--- src/rtl/rv_alu_encode.sv ---
// rv_alu_encode: turns abstract R-type ALU requests (add/sub/and/or) into
// RV32I instruction words and queues them in a small circular FIFO. The head
// entry and its decoded opcode/funct3/funct7b5 fields are presented on a
// valid/ready output channel. The outputs are zero whenever the buffer is empty.
module rv_alu_encode #(
  parameter int DEPTH = 2,
  parameter int CNT_W = 16
) (
  input  logic             clk,
  input  logic             rst,
  input  logic             flush,
  input  logic             req_valid,
  output logic             req_ready,
  input  logic [1:0]       req_op,
  input  logic [4:0]       req_rd,
  input  logic [4:0]       req_rs1,
  input  logic [4:0]       req_rs2,
  output logic             out_valid,
  input  logic             out_ready,
  output logic [31:0]      out_instr,
  output logic [6:0]       out_opcode,
  output logic [2:0]       out_funct3,
  output logic             out_funct7b5,
  output logic             busy,
  output logic [CNT_W-1:0] issued_cnt
);

  localparam int PTR_W = (DEPTH > 1) ? $clog2(DEPTH) : 1;
  localparam logic [PTR_W:0] FULL_CNT  = (PTR_W+1)'(DEPTH);
  localparam logic [6:0]     OPCODE_OP = 7'b0110011;

  // Build the R-type word; register indices go in verbatim (x0 is not special).
  function automatic logic [31:0] encode_rtype(input logic [1:0] op,
                                               input logic [4:0] rd,
                                               input logic [4:0] rs1,
                                               input logic [4:0] rs2);
    logic [6:0] funct7;
    logic [2:0] funct3;
    funct7 = 7'b0000000;
    funct3 = 3'b000;
    case (op)
      2'b00:   begin funct7 = 7'b0000000; funct3 = 3'b000; end
      2'b01:   begin funct7 = 7'b0100000; funct3 = 3'b000; end
      2'b10:   begin funct7 = 7'b0000000; funct3 = 3'b111; end
      2'b11:   begin funct7 = 7'b0000000; funct3 = 3'b110; end
      default: begin funct7 = 7'b0000000; funct3 = 3'b000; end
    endcase
    return {funct7, rs2, rs1, funct3, rd, OPCODE_OP};
  endfunction

  logic [31:0]      mem_q [DEPTH];
  logic [31:0]      mem_d [DEPTH];
  logic [PTR_W-1:0] wr_ptr_q, wr_ptr_d;
  logic [PTR_W-1:0] rd_ptr_q, rd_ptr_d;
  logic [PTR_W:0]   count_q, count_d;
  logic [CNT_W-1:0] issued_q, issued_d;

  logic             out_valid_s;
  logic             push_s;
  logic             pop_s;
  logic [31:0]      head_s;

  // Handshake qualifiers: ready never looks at out_ready, so a full buffer
  // blocks new requests even in a cycle where the head is being drained.
  always_comb begin
    out_valid_s = (count_q != {(PTR_W+1){1'b0}});
    req_ready   = !rst && !flush && (count_q < FULL_CNT);
    push_s      = req_valid && req_ready;
    pop_s       = out_valid_s && out_ready;
  end

  // Next-state for storage, pointers, occupancy and the issue counter.
  always_comb begin
    mem_d    = mem_q;
    wr_ptr_d = wr_ptr_q;
    rd_ptr_d = rd_ptr_q;
    count_d  = count_q;
    issued_d = issued_q;
    if (flush) begin
      // Flush empties the queue; a pop in the same cycle is not counted.
      wr_ptr_d = {PTR_W{1'b0}};
      rd_ptr_d = {PTR_W{1'b0}};
      count_d  = {(PTR_W+1){1'b0}};
    end else begin
      if (push_s) begin
        mem_d[wr_ptr_q] = encode_rtype(req_op, req_rd, req_rs1, req_rs2);
        wr_ptr_d        = wr_ptr_q + PTR_W'(1);
      end else begin
        wr_ptr_d = wr_ptr_q;
      end
      if (pop_s) begin
        rd_ptr_d = rd_ptr_q + PTR_W'(1);
        issued_d = issued_q + CNT_W'(1);
      end else begin
        rd_ptr_d = rd_ptr_q;
        issued_d = issued_q;
      end
      case ({push_s, pop_s})
        2'b10:   count_d = count_q + (PTR_W+1)'(1);
        2'b01:   count_d = count_q - (PTR_W+1)'(1);
        default: count_d = count_q;
      endcase
    end
  end

  // State registers with synchronous reset; reset wins over flush.
  always_ff @(posedge clk) begin
    if (rst) begin
      for (int i = 0; i < DEPTH; i++) begin
        mem_q[i] <= 32'h0000_0000;
      end
      wr_ptr_q <= {PTR_W{1'b0}};
      rd_ptr_q <= {PTR_W{1'b0}};
      count_q  <= {(PTR_W+1){1'b0}};
      issued_q <= {CNT_W{1'b0}};
    end else begin
      for (int i = 0; i < DEPTH; i++) begin
        mem_q[i] <= mem_d[i];
      end
      wr_ptr_q <= wr_ptr_d;
      rd_ptr_q <= rd_ptr_d;
      count_q  <= count_d;
      issued_q <= issued_d;
    end
  end

  // Head entry straight from storage, masked to zero when the queue is empty.
  always_comb begin
    if (out_valid_s) begin
      head_s = mem_q[rd_ptr_q];
    end else begin
      head_s = 32'h0000_0000;
    end
    out_valid    = out_valid_s;
    busy         = out_valid_s;
    out_instr    = head_s;
    out_opcode   = head_s[6:0];
    out_funct3   = head_s[14:12];
    out_funct7b5 = head_s[30];
    issued_cnt   = issued_q;
  end

endmodule

--- config.mk ---
export PLATFORM = ihp-sg13g2
export DESIGN_NAME = rv_alu_encode
export DESIGN_NICKNAME = d
export VERILOG_FILES = /design/src/rtl/rv_alu_encode.sv
export SDC_FILE = /design/constraint.sdc
export NUM_CORES = 1
export LEC_CHECK = 0
export ABC_AREA = 1
export BUFFER_PORTS_ARGS = -buffer_cell sg13g2_buf_2
export CORE_ASPECT_RATIO = 1.2
export CORE_MARGIN = 20
export CORE_UTILIZATION = 54
export DETAILED_ROUTE_END_ITERATION = 7
export GPL_ROUTABILITY_DRIVEN = 0
export GPL_TIMING_DRIVEN = 0
export PLACE_DENSITY = 0.83
export SETUP_SLACK_MARGIN = 0.2
export SYNTH_ARGS = -nofsm -noshare
export SYNTH_HDL_FRONTEND = slang
export SYNTH_SLANG_ARGS = --single-unit
--- constraint.sdc ---
create_clock -name clk -period 3 [get_ports clk]
set_input_delay 0.3 -clock clk [delete_from_list [all_inputs] [get_ports clk]]
set_output_delay 0.3 -clock clk [all_outputs]
set_load 0.05 [all_outputs]
---- Word-level counts from Yosys, hierarchy flattened ----
Index checks and enable logic that the tools add are counted.
word-level totals
  bits of input ports ..................... 22
  bits in registers ....................... 84
cells by class
  order comparisons ....................... 4
  equality and inequality tests ........... 5
  reduce and logical (&&, ||, !) cells .... 15
  add/sub/neg operators ................... 5
  mux-type cells .......................... 14
  bitwise logic cells ..................... 3
operator list
  cell                   number
  $mux 32                5
  $bwmux 64              1
  $demux 32 s1           1
  $add 16x1->16 const B  1
  $mux 7                 2
  $pmux 7 s2             1
  $pmux 3 s3             1
  $eq 2x2->1 const B     3
  $mux 3                 2
  $logic_and 1x1->1      5
  $eq 2x1->1 const B     2
  $ge 2x2->1 const B     2
  $not 1->2              2
  $pmux 2 s2             1
  $reduce_and 2->1       2
  $reduce_bool 2->1      2
  $reduce_or 2->1        2
  $reduce_or 3->1        1
  $add 1x1->1 const B    2
  $add 2x1->2 const B    1
  $logic_not 1->1        2
  $logic_not 2->1        1
  $lt 2x1->1 const B     1
  $lt 2x2->1 const B     1
  2 further kinds        2

---- Logic depth before layout (Yosys ltp) ----
Gate-level depths: netlist (run 1).
  depth after elaboration ................. 7
  mapped depth ............................ 10
  depth with buffers taken out ............ 10

---- Least setup slack after synthesis (run 1) ----
Ideal clock, no wire load.
  path kind ............................... in2reg
  start point ............................. input port flush
  end point ............................... register mem_q[62] (netlist bit)
  required time ........................... 2.874 ns
  setup slack ............................. 1.299 ns
  setup time .............................. 0.126 ns
  data arrival time ....................... 1.575 ns
  cell stages on the path ................. 9
  buffers on the path ..................... 2
  cells stage by stage .................... nor2_1 -> inv_1 -> nor2_1 -> nand2_1 -> nor2_1 -> buf_1 -> buf_1 -> nand3_1 -> a21oi_1
between the ends
  longest elaborated chain between the ends .. 5
  elaborated cells on any way between the ends .. 6
ends and longest elaborated chain
  what                               RTL line  source
  start, declared                    11        input logic flush,
  $logic_not 1->1                    67        req_ready = !rst && !flush && (count_q < FULL_CNT);
  $logic_and 1x1->1 (2 in a row)     67
  via req_ready                      13        output logic req_ready,
  $logic_and 1x1->1                  68        push_s = req_valid && req_ready;
  $reduce_and 2->1 (no source line)  --
  end signal, assigned by index      118       mem_q[i] <= mem_d[i];
  end, declared                      51        logic [31:0] mem_q [DEPTH];
The timed path passes the listed nets, and every way through them passes these cells.
A chain may end at the register's enable or synchronous reset.

---- Worst setup path in the final report (run 1) ----
  start point ............................. register rd_ptr_q
  end point ............................... output port out_instr[13]
between the ends
  longest elaborated chain between the ends .. 5
ends and longest elaborated chain
  what                                        RTL line  source
  start, declared                             54        logic [PTR_W-1:0] rd_ptr_q, rd_ptr_d;
  start signal, assigned                      113       rd_ptr_q <= {PTR_W{1'b0}};
  start signal, assigned                      121       rd_ptr_q <= rd_ptr_d;
  $not 1->2 (implied by the code)             130       head_s = mem_q[rd_ptr_q];
  $mux 32 (implied by the code) (3 in a row)  130
  $mux 32                                     129       if (out_valid_s) begin
  end, declared                               20        output logic [31:0] out_instr,
No other way between the ends. The select of a mux whose other input is x is not followed.

==> flow_metrics.tcl, run 1 <==
set metrics [dict create \
    cp.arrival_ns 1.63 \
    vias_per_cell 5.06 \
    dr_wl_metal3_um 4540 \
    final_cells 529 \
    setup-tns-final_ns 0 \
    cap_viol_max_count 0 \
    wire_per_inst_um 21.8 \
    final_area_sq_mm 0.00689 \
    drt_drc_violations_left 0 \
    wl_metal4_um 482 \
    cp-startpoint "rd_ptr_q" \
    required_ns 2.70 \
    endpoint "out_instr[13]" \
    setup_viol 0 \
    critPathKind "flop to output port" \
    ir_worst_vdd_mv 8.05 \
    drt_iter0_markers 113 \
    synth_top_area_frac 0.548 \
    hpwl_um 9390 \
    root_buffer "buf_4" \
    rr_endpoint "issued_cnt[15]" \
    wl_metal2_um 6500 \
    nets 547 \
    dp_cells 506 \
    period_share 0.643 \
    num_rows 27 \
    drive_gt1_frac 0.191 \
    ys_seq_elements 58 \
    rsz0062_at_grt "false" \
    p_per_area_mw_per_mm2 263 \
    start_util 0.569 \
    violations "max-fanout violations" \
    clock-sinks 58 \
    tightest_slew_ns 0.239 \
    critPathCaptureType "output port" \
    worstRegToRegCells 9 \
    grt_pass1_vias 2695 \
    drv_slew 0 \
    synthesis.area_sq_mm 0.00519 \
    cts_tree "built" \
    io_buffer_count 71 \
    max_slew_margin 0.905 \
    track_usage 0.0868 \
    wirelength_um 11500 \
    dpl_cell_area_sq_mm 0.00646 \
    core_sq_mm 0.00911 \
    finClkSkew_ns 0.00310 \
    ios 84 \
    p_leak_nw 171 \
    regToRegSetupSlack_ns 1.40 \
    num_tap_cells 0 \
    n_antenna_cell 0 \
    synthTopCellsByArea "dfrbpq_1 55%, a21oi_1 10%, o21ai_1 9.8%, buf_1 6.0%, inv_1 6.0%" \
    cts_setup_buffers 0 \
    fp.dieArea_sq_mm 0.0191 \
    post-route-util 0.756 \
    die_w_um 129 \
    synth.yosys.seq_area_share 0.548 \
    whs_ns 0.142 \
    grt_max_degree 17 \
    path_cells "buf_1, buf_1, buf_1, buf_1, a21oi_1, buf_1, buf_2" \
    postCtsHoldBufs 0 \
    ys_warn_count 1 \
    start_kind "flop" \
    grt_pass1_wl_um 17800 \
    drv_fanout 1 \
    die_h_um 147 \
    grt_overflow_total 0 \
    slowest_stage "buf_1" \
    clock_latency_ns 0.33 \
    rr_startpoint "count_q[1]" \
    cpMostUsedCell "buf_1" \
    max_stage_delay_ns 0.21 \
    postSynthAreaPerCell_sq_um 14.9 \
    vias 2677 \
    crit_fanout 8 \
    yosysTopAreaCell "dfrbpq_1" \
    hold_violations 0 \
    max_clock_freq_mhz 519 \
    clk_pin_slew_ns 0.03 \
    fillerInstances 447 \
    htreeDepth 4 \
    numCtsBuffers 17 \
    drt-pass1-iter-count 4 \
    synthDistinctLibCells 21 \
    cts_resized 0 \
    areaGrowthSynthToFinish_pct 32.8 \
    min_period_ns 1.93 \
    status "complete, but fails checks" \
    synthCells 348 \
    holdCritPathClass "input pin to flop" \
    antenna_found_initial 0 \
    clockBufferDepth 2 \
    ant_nets 0 \
    top_layer "Metal4" \
]
[cell type report]
class	count	area (sq um)	share of cell area
flip-flops and latches	58	2840	0.413
tie cells	70	508	0.0738
clock buffers	17	392	0.0569
multi-input cells	187	1700	0.246
inverters	58	321	0.0466
clock inverters	6	32.7	0.00474
repair buffers	90	782	0.114
plain buffers	43	312	0.0453
[report_power, final]
group,total [mW],switching [mW],internal (mW)
logic,0.108,0.0792,0.0288
clock network,0.635,0.228,0.407
registers,1.07,0.00552,1.07
total,1.81,0.312,1.50
[placed cells by master, fill, tap and decap left out]
cell type,n
a21oi_1,60
buf_4,1
nor2_2,3
buf_8,16
nand2_1,9
inv_4,1
nand2_2,2
tielo,12
nand4_1,2
or2_1,1
nand3_1,4
dfrbpq_1,58
buf_1,62
buf_2,71
nor2b_1,3
inv_1,63
nor2b_2,2
nand2b_2,1
nor3_1,18
tiehi,58
nor2_1,21
o21ai_1,56
nor3_2,4
nand2b_1,1
[stage by stage]
step | power (mW) | setup slack, ns
6_report | 1.81 | 1.07
5_1_grt | 1.86 | 0.935
4_1_cts | 1.82 | 1.05
3_3_place_gp | 1.18 | 1.35
2_1_floorplan | 1.15 | 1.30
3_5_place_dp | 1.19 | 1.15
[worst min path at each step]
stage	startpoint	end	depth (start not counted)
finish	req_rd[4]	mem_q[43]	3
global route	req_rd[4]	mem_q[43]	3
floorplan	mem_q[21]	mem_q[21]	2
CTS	req_rs1[0]	mem_q[47]	3
global placement	mem_q[8]	mem_q[8]	2
detailed placement	mem_q[20]	mem_q[20]	2
[sequential cells by signal (all words and copies together) (netlist names)]
signal / cells
mem_q: 38
issued_cnt: 16
count_q: 2
rd_ptr_q: 1
wr_ptr_q: 1
[critical path: cells and delay by family, from the launching register on]
family | cells | cell delay (ns)
flops | 1 | 0.19
compound gates | 1 | 0.18
buf+inv | 6 | 0.91
[routing by layer]
layer   vias to the layer above  global-route usage
Metal3                       89               0.124
Metal4                        0            0.000487
Metal1                     1443                   -
Metal5                        -                   0
Metal2                     1145               0.235
[Yosys cell counts]
cell type,number
nand2_1,9
dfrbpq_1,58
nor3_1,18
nand4_1,2
o21ai_1,56
nor2b_2,2
nand2_2,2
nor2_2,3
nor2b_1,3
or2_1,1
tiehi,1
a21oi_1,60
inv_4,1
nand2b_1,1
inv_1,57
nor2_1,21
buf_1,43
nor3_2,4
nand3_1,4
tielo,1
nand2b_2,1
[cell families after synthesis]
logic type      after synthesis  synth area share
buf+inv                     101             0.122
simple gates                 71             0.124
flops                        58             0.548
compound gates              116             0.203
other cells                   2           0.00280
(Power assumes the default switching activity.)
==> run 2, diff against run 1 <==
CORE_UTILIZATION = 53   (was 54)
PLACE_DENSITY = 0.81   (was 0.83)
clock period = 1.8 ns   (was 3 ns; I/O delays follow)
==> flow_metrics.tcl, run 2 (synthesis results as in run 1) <==
set metrics [dict create \
    status "complete, but fails checks" \
    violations "max-fanout violations" \
    ios 84 \
    areaGrowthSynthToFinish_pct 36.6 \
    hold_violations 0 \
    clockBufferDepth 2 \
    post-route-util 0.773 \
    drt_drc_violations_left 0 \
    start_kind "flop" \
    track_usage 0.0851 \
    wl_metal4_um 694 \
    grt_pass1_vias 2691 \
    drv_fanout 1 \
    cts_tree "built" \
    p_per_area_mw_per_mm2 427 \
    finClkSkew_ns 0.00283 \
    die_w_um 130 \
    min_path_cells 3 \
    drv_slew 0 \
    grt_max_degree 17 \
    required_ns 2.01 \
    io_buffer_count 71 \
    clk_pin_slew_ns 0.03 \
    ant_nets 0 \
    numCtsBuffers 17 \
    grt_pass1_wl_um 17900 \
    setup-tns-final_ns 0 \
    regToRegSetupSlack_ns 0.26 \
    setup_viol 0 \
    p_leak_nw 176 \
    cp.arrival_ns 1.74 \
    finalPower_mw 3.02 \
    max_clock_freq_mhz 651 \
    period_share 0.854 \
    worstRegToRegCells 10 \
    tightest_slew_ns 0.237 \
    wire_per_inst_um 21.9 \
    n_antenna_cell 0 \
    wirelength_um 11900 \
    cap_viol_max_count 0 \
    drt_iter0_markers 161 \
    root_buffer "buf_4" \
    hpwl_um 9310 \
    start_util 0.566 \
    ir_worst_vdd_mv 4.47 \
    antenna_found_initial 0 \
    vias_per_cell 5.11 \
    mostFrequentLayoutCell "buf_2" \
    min_period_ns 1.54 \
    num_rows 27 \
    rsz0062_at_grt "false" \
    drt-pass1-iter-count 4 \
    crit_fanout 4 \
    clock-sinks 58 \
    drive_gt1_frac 0.212 \
    core_sq_mm 0.00916 \
    holdCritPathClass "input pin to flop" \
    largest-register "mem_q" \
    wl_metal2_um 6400 \
    dr_wl_metal3_um 4780 \
    nets 560 \
    critPathCaptureType "flop" \
    num_tap_cells 0 \
    largest_register_ffs 38 \
    top_layer "Metal4" \
    die_h_um 148 \
    vias 2770 \
    clock_latency_ns 0.32 \
    fp.dieArea_sq_mm 0.0193 \
    htreeDepth 4 \
    grt_overflow_total 0 \
    whs_ns 0.0317 \
    critPathKind "flop to flop" \
    final_cell_mix "70 x buf_2, 65 x buf_1, 63 x inv_1" \
    fillerInstances 402 \
    max_slew_margin 0.905 \
]
## run 2: path summary, 6_finish.rpt
kind	start	end
worst min register to register	mem_q[7]	mem_q[7]
worst max-delay path	count_q[1]	issued_cnt[15]
worst min-delay path	req_rs2[1]	mem_q[53]
worst max register to register	count_q[1]	issued_cnt[15]
## run 2: through the flow
stage | setup slack, ns | cell area [sq um] | std cells
2_1_floorplan | 0.219 | 5680 | 416
3_3_place_gp | 0.245 | 6320 | 487
3_5_place_dp | -0.00340 | 6460 | 506
4_1_cts | 0.195 | 6930 | 530
5_1_grt | 0.155 | 7080 | 542
6_report | 0.263 | 7080 | 542
## run 2: critical path: stages (launching register included)
cell and delay (ns):
dfrbpq_2 0.20, nor2_2 0.05, nor3_2 0.14, nand3_1 0.18, nor3_2 0.17, nand4_1 0.11
buf_2 0.12, nor3_2 0.15, nand3_1 0.16, nand2b_2 0.05, nor2b_2 0.09
## run 2: power breakdown
| group | total [mW] | internal (mW) | switching (mW) |
|---|---|---|---|
| Clock | 1.05 | 0.677 | 0.372 |
| Combinational | 0.190 | 0.0543 | 0.136 |
| Sequential | 1.78 | 1.78 | 0.00892 |
## run 2: layout make-up
cell class / count / area [sq um] / share of cell area
inverters: 58 / 321 / 0.0453
tie cells: 70 / 508 / 0.0717
repair buffers: 103 / 958 / 0.135
clock inverters: 6 / 32.7 / 0.00461
flip-flops and latches: 58 / 2840 / 0.402
plain buffers: 43 / 318 / 0.0448
multi-input cells: 187 / 1710 / 0.241
clock buffers: 17 / 392 / 0.0553
## run 2: metal layers
layer,track usage,vias to the layer above
Metal5,0,-
Metal4,0.00199,0
Metal3,0.121,102
Metal2,0.234,1201
Metal1,-,1467
## run 2: what timing repair did
action                     in CTS  in global routing
hold buffers                    0                  0
setup endpoints to repair      22                 33
setup buffers                   1                 12
pin swaps                       1                  7
resized for setup              10                 15
==> run 3, diff against run 2 <==
CORE_ASPECT_RATIO = unset   (was 1.2)
==> flow_metrics.tcl, run 3 (synthesis results as in run 1) <==
set metrics [dict create \
    drt_iter0_markers 169 \
    max_stage_delay_ns 0.20 \
    wirelength_um 11700 \
    drv_slew 0 \
    core_sq_mm 0.00930 \
    setup_viol 0 \
    required_ns 2.01 \
    holdCritStartpoint "req_rs2[0]" \
    max_slew_margin 0.907 \
    cp.arrival_ns 1.76 \
    wire_per_inst_um 21.7 \
    drt_drc_violations_left 0 \
    pre_cts_slack_ns 0.0618 \
    n_antenna_cell 0 \
    clock_latency_ns 0.33 \
    whs_ns 0.0238 \
    grt_pass1_wl_um 17500 \
    root_buffer "buf_4" \
    rr_endpoint "issued_cnt[15]" \
    final_cell_mix "71 x buf_2, 66 x buf_1, 63 x inv_1" \
    period_share 0.862 \
    grt_pass1_vias 2714 \
    holdCritPathClass "input pin to flop" \
    areaGrowthSynthToFinish_pct 35.4 \
    regToRegSetupSlack_ns 0.25 \
    die_w_um 139 \
    dp_cells 506 \
    mostFrequentLayoutCell "buf_2" \
    rsz0062_at_grt "true" \
    wl_metal2_um 6480 \
    p_per_area_mw_per_mm2 432 \
    clockBufferDepth 2 \
    grt_max_degree 17 \
    grt_overflow_total 0 \
    fp.dieArea_sq_mm 0.0193 \
    path_cells "nor2_2, nor3_2, nand3_1, nor3_2, nand4_1, buf_2, nor3_2, nand3_1, nand2b_2, nor2b_2" \
    critPathCaptureType "flop" \
    vias_per_cell 5.05 \
    violations "max-fanout violations" \
    hpwl_um 9110 \
    largest-register "mem_q" \
    start_util 0.558 \
    cts_tree "built" \
    track_usage 0.0812 \
    tightest_slew_ns 0.232 \
    finClkSkew_ns 0.00342 \
    slowest_stage "dfrbpq_2" \
    dpl_cell_area_sq_mm 0.00646 \
    setup-tns-final_ns 0 \
    min_period_ns 1.55 \
    drive_gt1_frac 0.208 \
    dr_wl_metal3_um 4750 \
    start_kind "flop" \
    crit_fanout 4 \
    wl_metal4_um 459 \
    cap_viol_max_count 0 \
    clk_pin_slew_ns 0.03 \
    num_tap_cells 0 \
    antenna_found_initial 0 \
    vias 2718 \
    die_h_um 139 \
    cpMostUsedCell "nor3_2" \
    final_cells 538 \
    critPathKind "flop to flop" \
    max_clock_freq_mhz 644 \
    num_rows 25 \
    largest_register_ffs 38 \
    ios 84 \
    min_path_cells 3 \
    drt-pass1-iter-count 4 \
    nets 556 \
    rr_startpoint "count_q[1]" \
    ant_nets 0 \
    worstRegToRegCells 10 \
    clock-sinks 58 \
    p_leak_nw 184 \
    numCtsBuffers 17 \
    hold_violations 0 \
    ir_worst_vdd_mv 4.81 \
    final_area_sq_mm 0.00702 \
    finalWorstSetupSlack_ns 0.248 \
    status "complete, but fails checks" \
    fillerInstances 426 \
    min_to "mem_q[52]" \
    drv_fanout 1 \
    htreeDepth 4 \
    io_buffer_count 71 \
]
## run 3: changes by cell type in the layout (fill, tap and decap cells not counted)
cell	change
buf_1	+1
buf_8	+1
buf_4	-7
dfrbpq_1	-2
dfrbpq_2	+2
buf_2	+1
## run 3: routing by layer
metal	track usage	up-vias	share of wire
Metal3	0.122	78	0.41
Metal2	0.212	1171	0.55
Metal4	0.00168	0	0.039
Metal1	-	1469	-
Metal5	0	-	0
## run 3: power breakdown
| group | total, mW | switching [mW] | internal [mW] |
|---|---|---|---|
| Sequential | 1.78 | 0.00849 | 1.78 |
| Clock | 1.06 | 0.385 | 0.678 |
| Combinational | 0.186 | 0.134 | 0.0519 |
| Total | 3.03 | 0.527 | 2.51 |
## run 3: how the worst max path moves through the flow
stage          startpoint             end  slack (ns)
2_1_floorplan       flush       mem_q[62]        0.22
3_3_place_gp    out_ready  issued_cnt[15]        0.26
3_5_place_dp        flush       mem_q[62]        0.06
4_1_cts        count_q[1]   out_opcode[0]        0.21
5_1_grt        count_q[1]  issued_cnt[15]        0.11
6_report       count_q[1]  issued_cnt[15]        0.25
## run 3: metrics by stage
stage	utilization	power, mW
6_report	0.755	3.03
5_1_grt	0.755	3.11
4_1_cts	0.743	3.03
3_5_place_dp	0.695	1.98
3_3_place_gp	0.680	1.96
2_1_floorplan	-	1.92
## run 3: layout make-up
class | instances | area [sq um] | share of cell area
Clock buffer | 17 | 392 | 0.0558
Clock inverter | 6 | 32.7 | 0.00465
Sequential cell | 58 | 2850 | 0.406
Timing Repair Buffer | 99 | 902 | 0.128
Buffer | 43 | 312 | 0.0444
Multi-Input combinational cell | 187 | 1710 | 0.243
Inverter | 58 | 321 | 0.0457
Tie cell | 70 | 508 | 0.0723
## run 3: timing repair
item | CTS | global route
setup buffers | 0 | 9
pin swaps | 0 | 6
hold buffers | 0 | 0
hold endpoints to repair | 0 | 0
gates resized for setup | 7 | 10
endpoints found under the setup margin | 20 | 17
## run 3: worst max-delay path, delay by kind of cell, from the launching register on
family / cells / cell delay (ns)
buffers and inverters: 1 / 0.12
DFF: 1 / 0.20
and+or+nand+nor: 9 / 1.09
